This design was run with a modified .lib file in place of the original IHP SG13G2 PDK's. Gate delays, capacitances and power were changed (see the excerpt below), so these are not the results of the original IHP SG13G2. The PDK's .lef, .gds and wire RC files are unchanged.

## src/rtl/btn_debounce_pulse.sv

```systemverilog
// btn_debounce_pulse: synchronises and debounces a raw push-button, emitting a
//   one-cycle press pulse, a debounced level and a one-shot long-press pulse.
// Latency: press/release confirmed DEBOUNCE_CYCLES+2 edges after first sample.
// Backpressure: none; free-running conditioning stage with no handshake.
//
// Ports:
//   clk        in   system clock, rising edge
//   reset      in   asynchronous, active-high
//   btn_raw    in   raw asynchronous button, active-high
//   btn_pulse  out  one cycle per confirmed press
//   long_pulse out  one cycle, at most once per press, after LONG_CYCLES hold
//   btn_level  out  debounced button level
//   state_dbg  out  FSM state code (00 idle, 01 press wait, 11 pressed, 10 release wait)
module btn_debounce_pulse #(
  parameter int DEBOUNCE_CYCLES = 50000,
  parameter int LONG_CYCLES     = 25000000,
  parameter int CNT_W           = 26
) (
  input  logic       clk,
  input  logic       reset,
  input  logic       btn_raw,
  output logic       btn_pulse,
  output logic       long_pulse,
  output logic       btn_level,
  output logic [1:0] state_dbg
);

  typedef enum logic [1:0] {
    IDLE         = 2'b00,
    PRESS_WAIT   = 2'b01,
    PRESSED      = 2'b11,
    RELEASE_WAIT = 2'b10
  } state_t;

  localparam logic [CNT_W-1:0] DB_LAST   = CNT_W'(DEBOUNCE_CYCLES - 1);
  localparam logic [CNT_W-1:0] LONG_LAST = CNT_W'(LONG_CYCLES - 1);

  logic             r_sync0;
  logic             r_sync1;
  logic             w_btn_s;
  state_t           r_state;
  state_t           w_state_nxt;
  logic [CNT_W-1:0] r_dcnt;
  logic [CNT_W-1:0] r_hcnt;
  logic             r_long_done;
  logic             r_btn_pulse;
  logic             r_long_pulse;
  logic             r_btn_level;
  logic             w_confirm;
  logic             w_release;
  logic             w_dcnt_inc;
  logic             w_holding;
  logic             w_long_hit;

  // Two-flop synchroniser; only the second stage feeds the FSM.
  always_ff @(posedge clk or posedge reset) begin
    if (reset) begin
      r_sync0 <= 1'b0;
      r_sync1 <= 1'b0;
    end else begin
      r_sync0 <= btn_raw;
      r_sync1 <= r_sync0;
    end
  end

  assign w_btn_s = r_sync1;

  always_ff @(posedge clk or posedge reset) begin
    if (reset) begin
      r_state <= IDLE;
    end else begin
      r_state <= w_state_nxt;
    end
  end

  always_comb begin
    w_state_nxt = r_state;
    w_confirm   = 1'b0;
    w_release   = 1'b0;
    w_dcnt_inc  = 1'b0;
    case (r_state)
      IDLE: begin
        if (w_btn_s) w_state_nxt = PRESS_WAIT;
      end
      PRESS_WAIT: begin
        if (!w_btn_s) begin
          w_state_nxt = IDLE;
        end else if (r_dcnt == DB_LAST) begin
          w_state_nxt = PRESSED;
          w_confirm   = 1'b1;
        end else begin
          w_dcnt_inc = 1'b1;
        end
      end
      PRESSED: begin
        if (!w_btn_s) w_state_nxt = RELEASE_WAIT;
      end
      RELEASE_WAIT: begin
        if (w_btn_s) begin
          w_state_nxt = PRESSED;
        end else if (r_dcnt == DB_LAST) begin
          w_state_nxt = IDLE;
          w_release   = 1'b1;
        end else begin
          w_dcnt_inc = 1'b1;
        end
      end
      default: w_state_nxt = IDLE;
    endcase
  end

  // Hold time accrues while the debounced level is high, including the
  // release window, so a bouncy release does not restart the long count.
  assign w_holding  = (r_state == PRESSED) || (r_state == RELEASE_WAIT);
  assign w_long_hit = w_holding && !r_long_done && (r_hcnt == LONG_LAST);

  always_ff @(posedge clk or posedge reset) begin
    if (reset) begin
      r_dcnt <= '0;
    end else if (w_state_nxt != r_state) begin
      r_dcnt <= '0;
    end else if (w_dcnt_inc) begin
      r_dcnt <= r_dcnt + 1'b1;
    end
  end

  // hcnt freezes once the threshold is hit; long_done blocks re-firing.
  always_ff @(posedge clk or posedge reset) begin
    if (reset) begin
      r_hcnt      <= '0;
      r_long_done <= 1'b0;
    end else if (w_confirm) begin
      r_hcnt      <= '0;
      r_long_done <= 1'b0;
    end else if (w_long_hit) begin
      r_long_done <= 1'b1;
    end else if (w_holding && !r_long_done) begin
      r_hcnt <= r_hcnt + 1'b1;
    end
  end

  always_ff @(posedge clk or posedge reset) begin
    if (reset) begin
      r_btn_pulse  <= 1'b0;
      r_long_pulse <= 1'b0;
      r_btn_level  <= 1'b0;
    end else begin
      r_btn_pulse  <= w_confirm;
      r_long_pulse <= w_long_hit;
      if (w_confirm) begin
        r_btn_level <= 1'b1;
      end else if (w_release) begin
        r_btn_level <= 1'b0;
      end
    end
  end

  assign btn_pulse  = r_btn_pulse;
  assign long_pulse = r_long_pulse;
  assign btn_level  = r_btn_level;
  assign state_dbg  = r_state;

endmodule

```

## config.mk

```make
export PLATFORM = ihp-sg13g2
export DESIGN_NAME = btn_debounce_pulse
export DESIGN_NICKNAME = d
export VERILOG_FILES = /design/src/rtl/btn_debounce_pulse.sv
export SDC_FILE = /design/constraint.sdc
export NUM_CORES = 1
export LEC_CHECK = 0
export BUFFER_PORTS_ARGS = -buffer_cell sg13g2_buf_4
export CORE_ASPECT_RATIO = 0.5
export CORE_MARGIN = 20
export CORE_UTILIZATION = 45
export CTS_CLUSTER_DIAMETER = 40
export DETAILED_ROUTE_END_ITERATION = 12
export LIB_FILES = /design/modified/sg13g2_stdcell_typ_1p20V_25C.lib
export PLACE_DENSITY_LB_ADDON = 0.25
export SKIP_LAST_GASP = 1
export SLEW_MARGIN = 0
export SYNTH_ARGS = -nofsm -noshare
export SYNTH_HDL_FRONTEND = slang
export SYNTH_SLANG_ARGS = --single-unit
```

## constraint.sdc

```tcl
create_clock -name clk -period 2.35 [get_ports clk]
set_input_delay 0.47 -clock clk [delete_from_list [all_inputs] [get_ports clk]]
set_output_delay 0.47 -clock clk [all_outputs]
set_load 0.02 [all_outputs]
```

## ihp-sg13g2_excerpts/config.mk

```make
# Some lines of ihp-sg13g2/config.mk
# A value set with ?= is a default, which the design's own settings replace.
export DONT_USE_CELLS += \
sg13g2_lgcp_1 \
sg13g2_sighold \
sg13g2_slgcp_1 \
sg13g2_dfrbp_2
export CORE_MARGIN ?= 17.5
export PLACE_DENSITY ?= 0.65
export MIN_ROUTING_LAYER    ?= Metal2
export MAX_ROUTING_LAYER    ?= Metal5
```

## ihp-sg13g2_excerpts/tech.lef

```lef
# Some lines of ihp-sg13g2/lef/sg13g2_tech.lef
LAYER Metal1
  TYPE ROUTING ;
  DIRECTION HORIZONTAL ;
  PITCH 0.42 ;
  WIDTH 0.16 ;
END Metal1
LAYER Metal2
  TYPE ROUTING ;
  DIRECTION VERTICAL ;
  PITCH 0.48 ;
  WIDTH 0.20 ;
END Metal2
LAYER Metal3
  TYPE ROUTING ;
  DIRECTION HORIZONTAL ;
  PITCH 0.42 ;
  WIDTH 0.20 ;
END Metal3
LAYER Metal4
  TYPE ROUTING ;
  DIRECTION VERTICAL ;
  PITCH 0.48 ;
  WIDTH 0.20 ;
END Metal4
LAYER Metal5
  TYPE ROUTING ;
  DIRECTION HORIZONTAL ;
  PITCH 0.42 ;
  WIDTH 0.20 ;
END Metal5
# Some lines of ihp-sg13g2/lef/sg13g2_stdcell.lef
SITE CoreSite
  CLASS CORE ;
  SIZE 0.48 BY 3.78 ;
END CoreSite
```

## ihp-sg13g2_excerpts/setRC.tcl

```tcl
# Some lines of ihp-sg13g2/setRC.tcl
# Resistance in kohm and capacitance in pF, per um of wire. Final timing uses extracted values instead.
set_layer_rc -layer Metal2 -resistance 2.53519E-03 -capacitance 1.69121E-04
set_layer_rc -layer Metal3 -resistance 1.54329E-03 -capacitance 1.82832E-04
set_layer_rc -layer Metal4 -resistance 6.31424E-04 -capacitance 1.66454E-04
set_layer_rc -layer Metal5 -resistance 6.84051E-04 -capacitance 8.57431E-05
set_wire_rc -signal -resistance 2.07259E-03 -capacitance 1.73072E-04
set_wire_rc -clock -resistance 2.48603E-03 -capacitance 1.44812E-04
```

## ihp-sg13g2_excerpts/modified/cells.lib

```liberty
/* modified .lib: these are not the original PDK's values */
/* Excerpt of the modified library that the flow read. It holds, for a selection of cell families,
   the type with the most instances after synthesis. It also covers part of the worst setup path
   after layout. Delay tables are given for some arcs of that path, cut to the rows and columns near
   its slews and loads. Further tables are examples, with their first few index points only.
   Everything else is left out. */
/* /design/modified/sg13g2_stdcell_typ_1p20V_25C.lib (modified) */
library (sg13g2_stdcell_typ_1p20V_25C) {
  delay_model : table_lookup;
  capacitive_load_unit (1,pf);
  leakage_power_unit : "1pW";
  time_unit : "1ns";
  voltage_unit : "1V";
  input_threshold_pct_fall : 50;
  input_threshold_pct_rise : 50;
  nom_voltage : 1.2;
  output_threshold_pct_fall : 50;
  output_threshold_pct_rise : 50;
  slew_lower_threshold_pct_fall : 20;
  slew_lower_threshold_pct_rise : 20;
  slew_upper_threshold_pct_fall : 80;
  slew_upper_threshold_pct_rise : 80;
  power_lut_template (POWER_7x7ds1) {
    variable_1 : input_transition_time;
    variable_2 : total_output_net_capacitance;
  }
  lu_table_template (TIMING_DELAY_7x7ds1) {
    variable_1 : input_net_transition;
    variable_2 : total_output_net_capacitance;
  }
  power_lut_template (passive_POWER_7x1ds1) {
    variable_1 : input_transition_time;
  }
  cell (sg13g2_a21oi_1) {
    area : 9.072;
    cell_leakage_power : 156.833;
    pin (Y) {
      direction : "output";
      function : "!((A1*A2)+B1)";
    }
    pin (A1) {
      direction : "input";
      capacitance : 0.00286322;
      rise_capacitance : 0.00283662;
      fall_capacitance : 0.00288982;
    }
    pin (A2) {
      direction : "input";
      capacitance : 0.00289702;
      rise_capacitance : 0.00294103;
      fall_capacitance : 0.002853;
    }
    pin (B1) {
      direction : "input";
      capacitance : 0.00273438;
      rise_capacitance : 0.00280136;
      fall_capacitance : 0.0026674;
    }
  }
  cell (sg13g2_a21oi_2) {
    area : 14.5152;
    pin (Y) {
      direction : "output";
      function : "!((A1*A2)+B1)";
      timing () {
        related_pin : "A2";
        timing_sense : negative_unate;
        timing_type : combinational;
        cell_rise (TIMING_DELAY_7x7ds1) {
          index_1 ("0.0186, 0.0966, 0.174");
          index_2 ("0.001, 0.0468, 0.078");
          values ( \
            "0.0326371, 0.118863, 0.176674", \
            "0.0502711, 0.140068, 0.19796", \
            "0.0605025, 0.157882, 0.216367" \
          );
        }
      }
    }
    pin (A1) {
      direction : "input";
      capacitance : 0.00552239;
      rise_capacitance : 0.0054702;
      fall_capacitance : 0.00557456;
    }
    pin (A2) {
      direction : "input";
      capacitance : 0.00577627;
      rise_capacitance : 0.00586279;
      fall_capacitance : 0.00568974;
    }
    pin (B1) {
      direction : "input";
      capacitance : 0.0053581;
      rise_capacitance : 0.00549257;
      fall_capacitance : 0.00522363;
    }
  }
  cell (sg13g2_and3_1) {
    area : 12.7008;
    cell_leakage_power : 306.524;
    pin (X) {
      direction : "output";
      function : "(A*B*C)";
      timing () {
        related_pin : "A";
        timing_sense : positive_unate;
        timing_type : combinational;
        cell_fall (TIMING_DELAY_7x7ds1) {
          index_1 ("0.0186, 0.0966");
          index_2 ("0.001, 0.0234");
          values ( \
            "0.0549013, 0.106798", \
            "0.0864921, 0.139728" \
          );
        }
      }
    }
    pin (A) {
      direction : "input";
      capacitance : 0.00238358;
      rise_capacitance : 0.00237688;
      fall_capacitance : 0.00239026;
    }
    pin (B) {
      direction : "input";
      capacitance : 0.00236355;
      rise_capacitance : 0.00240314;
      fall_capacitance : 0.00232395;
    }
    pin (C) {
      direction : "input";
      capacitance : 0.00237113;
      rise_capacitance : 0.00242201;
      fall_capacitance : 0.00232025;
    }
  }
  cell (sg13g2_buf_1) {
    area : 7.2576;
    pin (X) {
      direction : "output";
      function : "A";
      timing () {
        related_pin : "A";
        timing_sense : positive_unate;
        timing_type : combinational;
        cell_rise (TIMING_DELAY_7x7ds1) {
          index_1 ("0.0966, 0.174, 0.3294");
          index_2 ("0.001, 0.0234, 0.039");
          values ( \
            "0.0755066, 0.135797, 0.175516", \
            "0.0944471, 0.155409, 0.195052", \
            "0.120946, 0.184461, 0.224029" \
          );
        }
      }
    }
    pin (A) {
      direction : "input";
      capacitance : 0.00291977;
      rise_capacitance : 0.00295762;
      fall_capacitance : 0.00288192;
    }
  }
  cell (sg13g2_buf_8) {
    area : 23.5872;
    cell_leakage_power : 948.985;
    pin (X) {
      direction : "output";
      function : "A";
    }
    pin (A) {
      direction : "input";
      capacitance : 0.0110499;
      rise_capacitance : 0.0112344;
      fall_capacitance : 0.0108653;
    }
  }
  cell (sg13g2_dfrbpq_1) {
    area : 48.9888;
    cell_leakage_power : 1005.72;
    pin (Q) {
      direction : "output";
      function : "IQ";
      timing () {
        related_pin : "CLK";
        timing_sense : non_unate;
        timing_type : rising_edge;
        cell_fall (TIMING_DELAY_7x7ds1) {
          index_1 ("0.0186, 0.0966");
          index_2 ("0.0234, 0.039");
          values ( \
            "0.115015, 0.134052", \
            "0.135769, 0.154882" \
          );
        }
      }
    }
    pin (CLK) {
      direction : "input";
      capacitance : 0.0034898;
      rise_capacitance : 0.00374138;
      fall_capacitance : 0.00319628;
      internal_power () {
        rise_power (passive_POWER_7x1ds1) {
          index_1 ("0.0186, 0.0966");
          values ( \
            "0.00839557, 0.00810198" \
          );
        }
      }
    }
    pin (D) {
      direction : "input";
      capacitance : 0.00178872;
      rise_capacitance : 0.00177601;
      fall_capacitance : 0.00180145;
    }
    pin (RESET_B) {
      direction : "input";
      capacitance : 0.00640919;
      rise_capacitance : 0.0064217;
      fall_capacitance : 0.00639876;
    }
    ff (IQ,IQN) {
      clear : "RESET_B'";
      clocked_on : "CLK";
      next_state : "D";
    }
  }
  cell (sg13g2_inv_1) {
    area : 5.4432;
    cell_leakage_power : 158.138;
    pin (Y) {
      direction : "output";
      function : "!(A)";
      timing () {
        related_pin : "A";
        timing_sense : negative_unate;
        timing_type : combinational;
        cell_rise (TIMING_DELAY_7x7ds1) {
          index_1 ("0.0186, 0.0966, 0.174");
          index_2 ("0.001, 0.0234, 0.039");
          values ( \
            "0.0207703, 0.0857459, 0.129418", \
            "0.0402317, 0.128653, 0.174065", \
            "0.0499539, 0.16264, 0.213349" \
          );
        }
      }
    }
    pin (A) {
      direction : "input";
      capacitance : 0.00361299;
      rise_capacitance : 0.00367819;
      fall_capacitance : 0.00354779;
    }
  }
  cell (sg13g2_mux2_1) {
    area : 18.144;
    cell_leakage_power : 384.289;
    pin (X) {
      direction : "output";
      function : "(!S*A0)+(S*A1)";
      timing () {
        related_pin : "A0";
        timing_sense : positive_unate;
        timing_type : combinational;
        cell_rise (TIMING_DELAY_7x7ds1) {
          index_1 ("0.0186, 0.0966");
          index_2 ("0.001, 0.0234, 0.039");
          values ( \
            "0.0482127, 0.0913093, 0.118398", \
            "0.0698852, 0.113185, 0.140333" \
          );
        }
      }
    }
    pin (A0) {
      direction : "input";
      capacitance : 0.00266933;
      rise_capacitance : 0.00271009;
      fall_capacitance : 0.00262856;
    }
    pin (A1) {
      direction : "input";
      capacitance : 0.00276923;
      rise_capacitance : 0.00280982;
      fall_capacitance : 0.00272863;
    }
    pin (S) {
      direction : "input";
      capacitance : 0.0048483;
      rise_capacitance : 0.00489273;
      fall_capacitance : 0.00480387;
    }
  }
  cell (sg13g2_nand4_1) {
    area : 10.8864;
    cell_leakage_power : 209.699;
    pin (Y) {
      direction : "output";
      function : "!(A*B*C*D)";
      timing () {
        related_pin : "A";
        timing_sense : negative_unate;
        timing_type : combinational;
        cell_fall (TIMING_DELAY_7x7ds1) {
          index_1 ("0.0966, 0.174");
          index_2 ("0.001, 0.0234");
          values ( \
            "0.0483046, 0.156311", \
            "0.0589877, 0.175592" \
          );
        }
      }
    }
    pin (A) {
      direction : "input";
      capacitance : 0.00298587;
      rise_capacitance : 0.00301857;
      fall_capacitance : 0.00295316;
    }
    pin (B) {
      direction : "input";
      capacitance : 0.00313075;
      rise_capacitance : 0.00323126;
      fall_capacitance : 0.00303024;
    }
    pin (C) {
      direction : "input";
      capacitance : 0.00315023;
      rise_capacitance : 0.00326396;
      fall_capacitance : 0.00303651;
    }
    pin (D) {
      direction : "input";
      capacitance : 0.00311931;
      rise_capacitance : 0.00324612;
      fall_capacitance : 0.00299252;
    }
  }
  cell (sg13g2_nor2_1) {
    area : 7.2576;
    cell_leakage_power : 111.117;
    pin (Y) {
      direction : "output";
      function : "!(A+B)";
      internal_power () {
        related_pin : "B";
        rise_power (POWER_7x7ds1) {
          index_1 ("0.0186, 0.0966, 0.174");
          index_2 ("0.001, 0.0234, 0.039");
          values ( \
            "0.00133116, 0.00158014, 0.00158163", \
            "0.00128145, 0.00142919, 0.00145036", \
            "0.00137328, 0.00141601, 0.00142736" \
          );
        }
      }
    }
    pin (A) {
      direction : "input";
      capacitance : 0.00279743;
      rise_capacitance : 0.00277121;
      fall_capacitance : 0.00282365;
    }
    pin (B) {
      direction : "input";
      capacitance : 0.00268554;
      rise_capacitance : 0.00275335;
      fall_capacitance : 0.00261771;
    }
  }
  cell (sg13g2_nor4_2) {
    area : 21.7728;
    pin (Y) {
      direction : "output";
      function : "!(A+B+C+D)";
      timing () {
        related_pin : "B";
        timing_sense : negative_unate;
        timing_type : combinational;
        cell_rise (TIMING_DELAY_7x7ds1) {
          index_1 ("0.0186, 0.0966, 0.174");
          index_2 ("0.001, 0.0468, 0.078");
          values ( \
            "0.0617132, 0.221101, 0.328119", \
            "0.0764278, 0.236587, 0.343819", \
            "0.0860047, 0.248902, 0.356361" \
          );
        }
      }
    }
    pin (A) {
      direction : "input";
      capacitance : 0.00529817;
      rise_capacitance : 0.00523696;
      fall_capacitance : 0.00535937;
    }
    pin (B) {
      direction : "input";
      capacitance : 0.00525979;
      rise_capacitance : 0.00524383;
      fall_capacitance : 0.00527574;
    }
    pin (C) {
      direction : "input";
      capacitance : 0.0052183;
      rise_capacitance : 0.00524414;
      fall_capacitance : 0.00519245;
    }
    pin (D) {
      direction : "input";
      capacitance : 0.00509125;
      rise_capacitance : 0.00526119;
      fall_capacitance : 0.00492132;
    }
  }
  cell (sg13g2_o21ai_1) {
    area : 9.072;
    cell_leakage_power : 309.002;
    pin (Y) {
      direction : "output";
      function : "!((A1+A2)*B1)";
      timing () {
        related_pin : "A1";
        timing_sense : negative_unate;
        timing_type : combinational;
        cell_rise (TIMING_DELAY_7x7ds1) {
          index_1 ("0.0186, 0.0966");
          index_2 ("0.001, 0.0234, 0.039");
          values ( \
            "0.0367628, 0.122995, 0.182041", \
            "0.0524416, 0.140818, 0.20002" \
          );
        }
      }
    }
    pin (A1) {
      direction : "input";
      capacitance : 0.0043493;
      rise_capacitance : 0.00446879;
      fall_capacitance : 0.00422981;
    }
    pin (A2) {
      direction : "input";
      capacitance : 0.00430937;
      rise_capacitance : 0.00455053;
      fall_capacitance : 0.00406822;
    }
    pin (B1) {
      direction : "input";
      capacitance : 0.00414042;
      rise_capacitance : 0.00425651;
      fall_capacitance : 0.00402434;
    }
  }
  cell (sg13g2_or3_1) {
    area : 12.7008;
    cell_leakage_power : 181.665;
    pin (X) {
      direction : "output";
      function : "(A+B+C)";
      timing () {
        related_pin : "C";
        timing_sense : positive_unate;
        timing_type : combinational;
        cell_fall (TIMING_DELAY_7x7ds1) {
          index_1 ("0.0186, 0.0966, 0.174");
          index_2 ("0.001, 0.0234");
          values ( \
            "0.090112, 0.149888", \
            "0.113044, 0.173341", \
            "0.131492, 0.192834" \
          );
        }
      }
    }
    pin (A) {
      direction : "input";
      capacitance : 0.0025164;
      rise_capacitance : 0.00252667;
      fall_capacitance : 0.00250615;
    }
    pin (B) {
      direction : "input";
      capacitance : 0.0024518;
      rise_capacitance : 0.00248745;
      fall_capacitance : 0.00241615;
    }
    pin (C) {
      direction : "input";
      capacitance : 0.00233099;
      rise_capacitance : 0.00242441;
      fall_capacitance : 0.00223758;
    }
  }
  cell (sg13g2_xor2_1) {
    area : 14.5152;
    cell_leakage_power : 397.357;
    pin (X) {
      direction : "output";
      function : "(A^B)";
      timing () {
        related_pin : "A";
        timing_sense : non_unate;
        timing_type : combinational;
        cell_rise (TIMING_DELAY_7x7ds1) {
          index_1 ("0.0186, 0.0966, 0.174");
          index_2 ("0.001, 0.0234, 0.039");
          values ( \
            "0.0369975, 0.12012, 0.177051", \
            "0.0550239, 0.140973, 0.198089", \
            "0.0660555, 0.158527, 0.216121" \
          );
        }
      }
      internal_power () {
        related_pin : "B";
        rise_power (POWER_7x7ds1) {
          index_1 ("0.0186, 0.0966, 0.174");
          index_2 ("0.001, 0.0234, 0.039");
          values ( \
            "0.00452715, 0.00426039, 0.00412248", \
            "0.00408318, 0.00404781, 0.0039587", \
            "0.00398401, 0.00399751, 0.00393211" \
          );
        }
      }
    }
    pin (A) {
      direction : "input";
      capacitance : 0.00666451;
      rise_capacitance : 0.00674383;
      fall_capacitance : 0.00658518;
    }
    pin (B) {
      direction : "input";
      capacitance : 0.00595731;
      rise_capacitance : 0.00605145;
      fall_capacitance : 0.00586316;
    }
  }
}
```

(results with the modified .lib)
[Word-level counts from Yosys, hierarchy flattened]
Cells that the tools add are included.
Cells by class
  multiplexer cells: 25
  reduce and logical (&&, ||, !) cells: 10
  add/sub/neg operators: 2
  equality and inequality tests: 7
Operators by type and width (number)
  $mux W26: 5
  $add A26 B1 Y26 const B: 2
  $eq A26 B16 Y1 const B: 1
  $eq A26 B25 Y1 const B: 1
  $mux W1: 12
  $mux W2: 6
  $pmux W2 S4: 1
  $reduce_bool A2 Y1: 4
  $eq A2 B2 Y1 const B: 2
  $eq A2 B1 Y1 const B: 1
  $logic_and A1 B1 Y1: 2
  $logic_not A2 Y1: 1
  $ne A2 B2 Y1: 1
  $ne A2 B2 Y1 const B: 1
  $pmux W1 S2: 1
  $reduce_and A2 Y1: 1
  $logic_not A1 Y1: 1
  $logic_or A1 B1 Y1: 1
Word-level totals
  bits of input ports: 3
  word-level logic and storage cells: 53
  register bits after elaboration: 60
  output and inout port bits: 5

[Logic depth before layout (Yosys ltp)]
  depth in word-level cells: 6
  mapped depth: 7
  depth with buffers taken out: 5

[Worst setup path before layout]
No wires, ideal clock.
  path kind: register -> register
  from: register r_state[1], in the netlist state_dbg[1]
  to: register r_hcnt[2]
  stages on the path, launching flop included: 7
  setup slack: 1.584 ns
  arrival time: 0.701 ns
  required time: 2.285 ns
  period minus slack after synthesis: 0.766 ns
  cells stage by stage: dfrbpq_1 nor2b_1 nand4_1 or4_1 buf_4 nand4_1 mux2_1
Between the ends
  word-level cells in the longest chain between the ends: 6
Ends and longest elaborated chain
  start: declaration: RTL line 41  | state_t r_state;
  start signal: assignment: RTL line 72  | r_state <= w_state_nxt;
  $eq A2 B2 Y1: RTL line 114  | assign w_holding = (r_state == PRESSED) || (r_state == RELEASE_WAIT);
  $logic_or A1 B1 Y1: RTL line 114
  $logic_and A1 B1 Y1: RTL line 115, 137
  $logic_and A1 B1 Y1: RTL line 115  | assign w_long_hit = w_holding && !r_long_done && (r_hcnt == LONG_LAST);
  $ne A2 B2 Y1 (no source line)
  $reduce_and A2 Y1 (no source line)
  end signal: assignment: RTL line 138  | r_hcnt <= r_hcnt + 1'b1;
  end: declaration: RTL line 44  | logic [CNT_W-1:0] r_hcnt;
Several ways; a longest one is shown, not always the timed one.
A chain may end at the register's enable or synchronous reset.

[Final worst setup path]
  from: register r_state[0], in the netlist state_dbg[0]
  to: register r_dcnt[25]
Between the ends
  word-level cells in the longest chain between the ends: 5
Ends and longest elaborated chain
  $mux W2, on equally long branches: RTL line 101, 88
  $mux W2, on equally long branches: RTL line 99, 86
  $pmux W2 S4: RTL line 81  | case (r_state)
  $ne A2 B2 Y1: RTL line 120  | end else if (w_state_nxt != r_state) begin
  $mux W26 / $reduce_bool A2 Y1 (equally long branches)
  end signal: assignment: RTL line 123  | r_dcnt <= r_dcnt + 1'b1;
  end: declaration: RTL line 43  | logic [CNT_W-1:0] r_dcnt;
Several ways; a longest one is shown, not always the timed one.

[Use of the excerpt's cells after synthesis]
Cells by type
  dfrbpq_1: number 60, area of all instances 2939.3 um^2
  nor2_1: number 54, area of all instances 391.9 um^2
  nand4_1: number 28, area of all instances 304.8 um^2
  xor2_1: number 26, area of all instances 377.4 um^2
  inv_1: number 13, area of all instances 70.8 um^2
  o21ai_1: number 9, area of all instances 81.6 um^2
  and3_1: number 8, area of all instances 101.6 um^2
  nor4_2: number 5, area of all instances 108.9 um^2
  mux2_1: number 5, area of all instances 90.7 um^2
  buf_8: number 3, area of all instances 70.8 um^2
  or3_1: number 3, area of all instances 38.1 um^2
  a21oi_1: number 3, area of all instances 27.2 um^2
  buf_1: number 3, area of all instances 21.8 um^2
  a21oi_2: number 1, area of all instances 14.5 um^2
  types not in the excerpt (20): number 110, area of all instances 1130.3 um^2
  total: number 331, area of all instances 5769.8 um^2

[Slew, load and delay along the final worst setup path]
With extracted wires. A load is pins plus wire; the timer also models wire resistance, so a delay can differ from the table's value at that load.
Launch
  path kind: register -> register
  launch clock arrival: 0.2912 ns
Arc by arc
  dfrbpq_1: timing arc CLK -> Q, edges rise -> fall, wire delay to the input 0.0000 ns, input slew 0.0253 ns, fanout 5, load capacitance 0.0288 pF, cell delay 0.1230 ns, output arrival 0.4142 ns
  buf_1: timing arc A -> X, edges fall -> fall, wire delay to the input 0.0007 ns, input slew 0.0517 ns, fanout 7, load capacitance 0.0269 pF, cell delay 0.1184 ns, output arrival 0.5333 ns
  and3_1: timing arc A -> X, edges fall -> fall, wire delay to the input 0.0002 ns, input slew 0.0813 ns, fanout 5, load capacitance 0.0229 pF, cell delay 0.1318 ns, output arrival 0.6653 ns
  nor4_2: timing arc B -> Y, edges fall -> rise, wire delay to the input 0.0005 ns, input slew 0.0730 ns, fanout 7, load capacitance 0.0332 pF, cell delay 0.1838 ns, output arrival 0.8497 ns
  buf_1: timing arc A -> X, edges rise -> rise, wire delay to the input 0.0008 ns, input slew 0.1890 ns, fanout 8, load capacitance 0.0331 pF, cell delay 0.1827 ns, output arrival 1.0331 ns
  nand4_1: timing arc A -> Y, edges rise -> fall, wire delay to the input 0.0005 ns, input slew 0.1286 ns, fanout 3, load capacitance 0.0144 pF, cell delay 0.1195 ns, output arrival 1.1531 ns
  or3_1: timing arc C -> X, edges fall -> fall, wire delay to the input 0.0001 ns, input slew 0.1175 ns, fanout 1, load capacitance 0.0070 pF, cell delay 0.1341 ns, output arrival 1.2874 ns
  a21oi_2: timing arc A2 -> Y, edges fall -> rise, wire delay to the input 0.0001 ns, input slew 0.0364 ns, fanout 1, load capacitance 0.0042 pF, cell delay 0.0428 ns, output arrival 1.3303 ns
End of the path
  arrival time: 1.3303 ns
  required time: 2.5802 ns
  setup slack: 1.2499 ns

(results with the modified .lib)
==> results.tsv <==
metric	value	unit
final WL	8718	um
row cnt	20	
worst r2r src	state_dbg[0]	
relative slew slack	90.51	%
DR vias	2429	
Die Wd	200.1	um
Worst Clk Skew	5.941	ps
worst min path class	reg2reg	
final non-filler cell total	371	
startpoint types	flop	
final setup violation count	0	
post-route ant nets	0	
# DRC	0	
CP Data Arrival Time	1330	ps
CTS tree	done	
post-synthesis sequential area ratio	50.94	%
Hold Path End	r_sync1	
synth warn	1	
GRT Overall Usage	5.308	%
vias in the first global route	2515	
via/cell ratio	6.547	
Least-Margin Pin Slew	237.8	ps
Syn Nets	334	
post-synthesis cell count	331	
# resized after CTS	0	
DR iter-0 viols	110	
Starting Density	47.75	%
worst-skew pair later-pin latency	300	ps
antenna violations before repair	0	
io pins	8	
Max Fclk	909.0	MHz
r2r endpoint	r_dcnt[25]	
clock sinks	60	
Antenna Cells	0	
Root Driver	buf_8	
Hold Vio Cnt, Final	0	
distinct cell type count after synthesis	34	
H-tree Lvls	4	
NumNets Final	372	
critical path fanouts, max	8	
WL/cell	23.50	um
PwrDens	329.8	nW/um^2
Hold Crit Start	r_sync0	
R2R setup slack	1250	ps
most frequent cells in the layout	60 x dfrbpq_1, 54 x nor2_1, 28 x nand4_1, 26 x xor2_1, 23 x nand2_1	
GRT overflow	0	
PortBufs	7	
Crit Path Class	reg2reg	
VDD IR max	13340	uV
crit share post-route	46.81	%
placed cells	350	
die height	120.1	um
first-pass GRT wire length	14820	um
Synth Register Bits	60	
largest net degree at the start of global routing	17	
CTS buffer count	17	
synth-to-layout area growth	15.50	%
Tmin final	1100	ps
core area	12080	um^2
Die Area	24030	um^2
hold depth	0	
LEAKAGE	960.6	nW
GP Congestion	0.4539	
commonest non-fill, non-tap cell in the layout	dfrbpq_1	
Crit. End Element	flop	
dpl hpwl	6380	um
# Taps	0	
status	complete, but fails checks	
syn avg cell area	17.43	um^2
failing checks	max-fanout violations	
max-fanout violation count	1	
Post-CTS Setup Inserts	0	
Total Neg Setup Slack	0	ps
clock-pin transition on the worst setup and hold timing paths	30	ps
Max Cap Violations	0	
Post-Syn Area	5770	um^2
Register-to-Register Path Depth	7	
Pins Over Slew Limit	0	
hold buffer count at cts	0	
share of cells above drive strength 1	9.434	%
worst path required time	2580	ps
drt pass-1 iters	4	
CTS max path bufs	2	
RSZ-0062 raised after global routing	no	
## critical path: stages (launching register included)
cell	delay (ps)
dfrbpq_1	120
buf_1	120
and3_1	130
nor4_2	180
buf_1	180
nand4_1	120
or3_1	130
a21oi_2	40
## worst max path at each step
stage            startpoint    endpoint  slack (ps)  cells after the start
6_report       state_dbg[0]  r_dcnt[25]        1250                      7
5_1_grt        state_dbg[0]  r_dcnt[25]        1160                      7
4_1_cts        state_dbg[0]  r_dcnt[25]        1260                      7
3_5_place_dp          reset  r_hcnt[22]        1060                      5
3_3_place_gp          reset  r_hcnt[22]        1080                      5
2_1_floorplan         reset   btn_level         550                      1
## registers in the layout (all words and copies together) (netlist names)
name and flops:
btn_level 1, r_sync0 1, r_sync1 1, long_pulse 1, r_long_done 1, btn_pulse 1, r_dcnt 26, state_dbg 2
r_hcnt 26
## metrics by stage
stage	util [%]	instance area (um^2)	setup WS [ps]	total power [mW]	hold slack, ps
after global placement	48.77	5893	1081	1.101	100.6
after floorplan	-	5770	547.4	1.095	100.3
after CTS	55.15	6664	1262	2.215	99.53
after global routing	55.15	6664	1164	2.261	104.3
final	55.15	6664	1250	2.198	105.3
after detailed placement	48.77	5893	1060	1.102	101.6
## synth_stat cells
master | instances | share of area [%]
nor2_1 | 54 | 6.8
a21oi_1 | 3 | 0.47
buf_8 | 3 | 1.2
and2_1 | 8 | 1.3
nor4_2 | 5 | 1.9
mux2_1 | 5 | 1.6
nand3_1 | 15 | 2.4
nor2b_1 | 6 | 0.94
or2_1 | 2 | 0.31
nor3_1 | 11 | 1.7
buf_4 | 2 | 0.50
nand3b_1 | 1 | 0.22
buf_1 | 3 | 0.38
nand2b_1 | 2 | 0.31
and3_1 | 8 | 1.8
xnor2_1 | 13 | 3.3
a221oi_1 | 1 | 0.25
nor3_2 | 1 | 0.28
nor2_2 | 1 | 0.19
and4_1 | 7 | 1.8
or3_1 | 3 | 0.66
and3_2 | 1 | 0.22
o21ai_1 | 9 | 1.4
buf_2 | 3 | 0.47
a22oi_1 | 1 | 0.19
nand2_1 | 23 | 2.9
or4_1 | 2 | 0.50
inv_1 | 13 | 1.2
xor2_1 | 26 | 6.5
a21o_1 | 1 | 0.22
dfrbpq_1 | 60 | 51
nor4_1 | 9 | 1.7
nand4_1 | 28 | 5.3
a21oi_2 | 1 | 0.25
## metal layers
metal | up-vias | track usage, % | wire length, um | share of wire (%)
Metal5 | - | 0 | 0 | 0
Metal1 | 1277 | - | - | -
Metal2 | 1129 | 14.00 | 4978 | 57
Metal4 | 0 | 0 | 78 | 0.89
Metal3 | 23 | 7.978 | 3661 | 42
## kinds of logic after synthesis
group	Yosys count	synth area share (%)
AND/OR/NAND/NOR	187	31.07
flip-flops	60	50.94
XOR/XNOR	39	9.811
buffers and inverters	24	3.805
AO/OA/AOI/OAI	16	2.798
multiplexers	5	1.572
## area by class of cell
| cell class | count | area, um^2 |
|---|---|---|
| fillers | 625 | 5420 |
| inverters | 13 | 70.76 |
| multi-input cells | 247 | 2611 |
| repair buffers | 30 | 272.2 |
| flip-flops and latches | 60 | 2939 |
| clock buffers | 17 | 749.3 |
| clock inverters | 4 | 21.77 |
## where the power goes
group / internal (mW) / switching [mW]
registers: 1.05 / 0.00356
logic: 0.00768 / 0.0276
clock network: 0.647 / 0.457
total: 1.71 / 0.488
(Power assumes the default switching activity.)
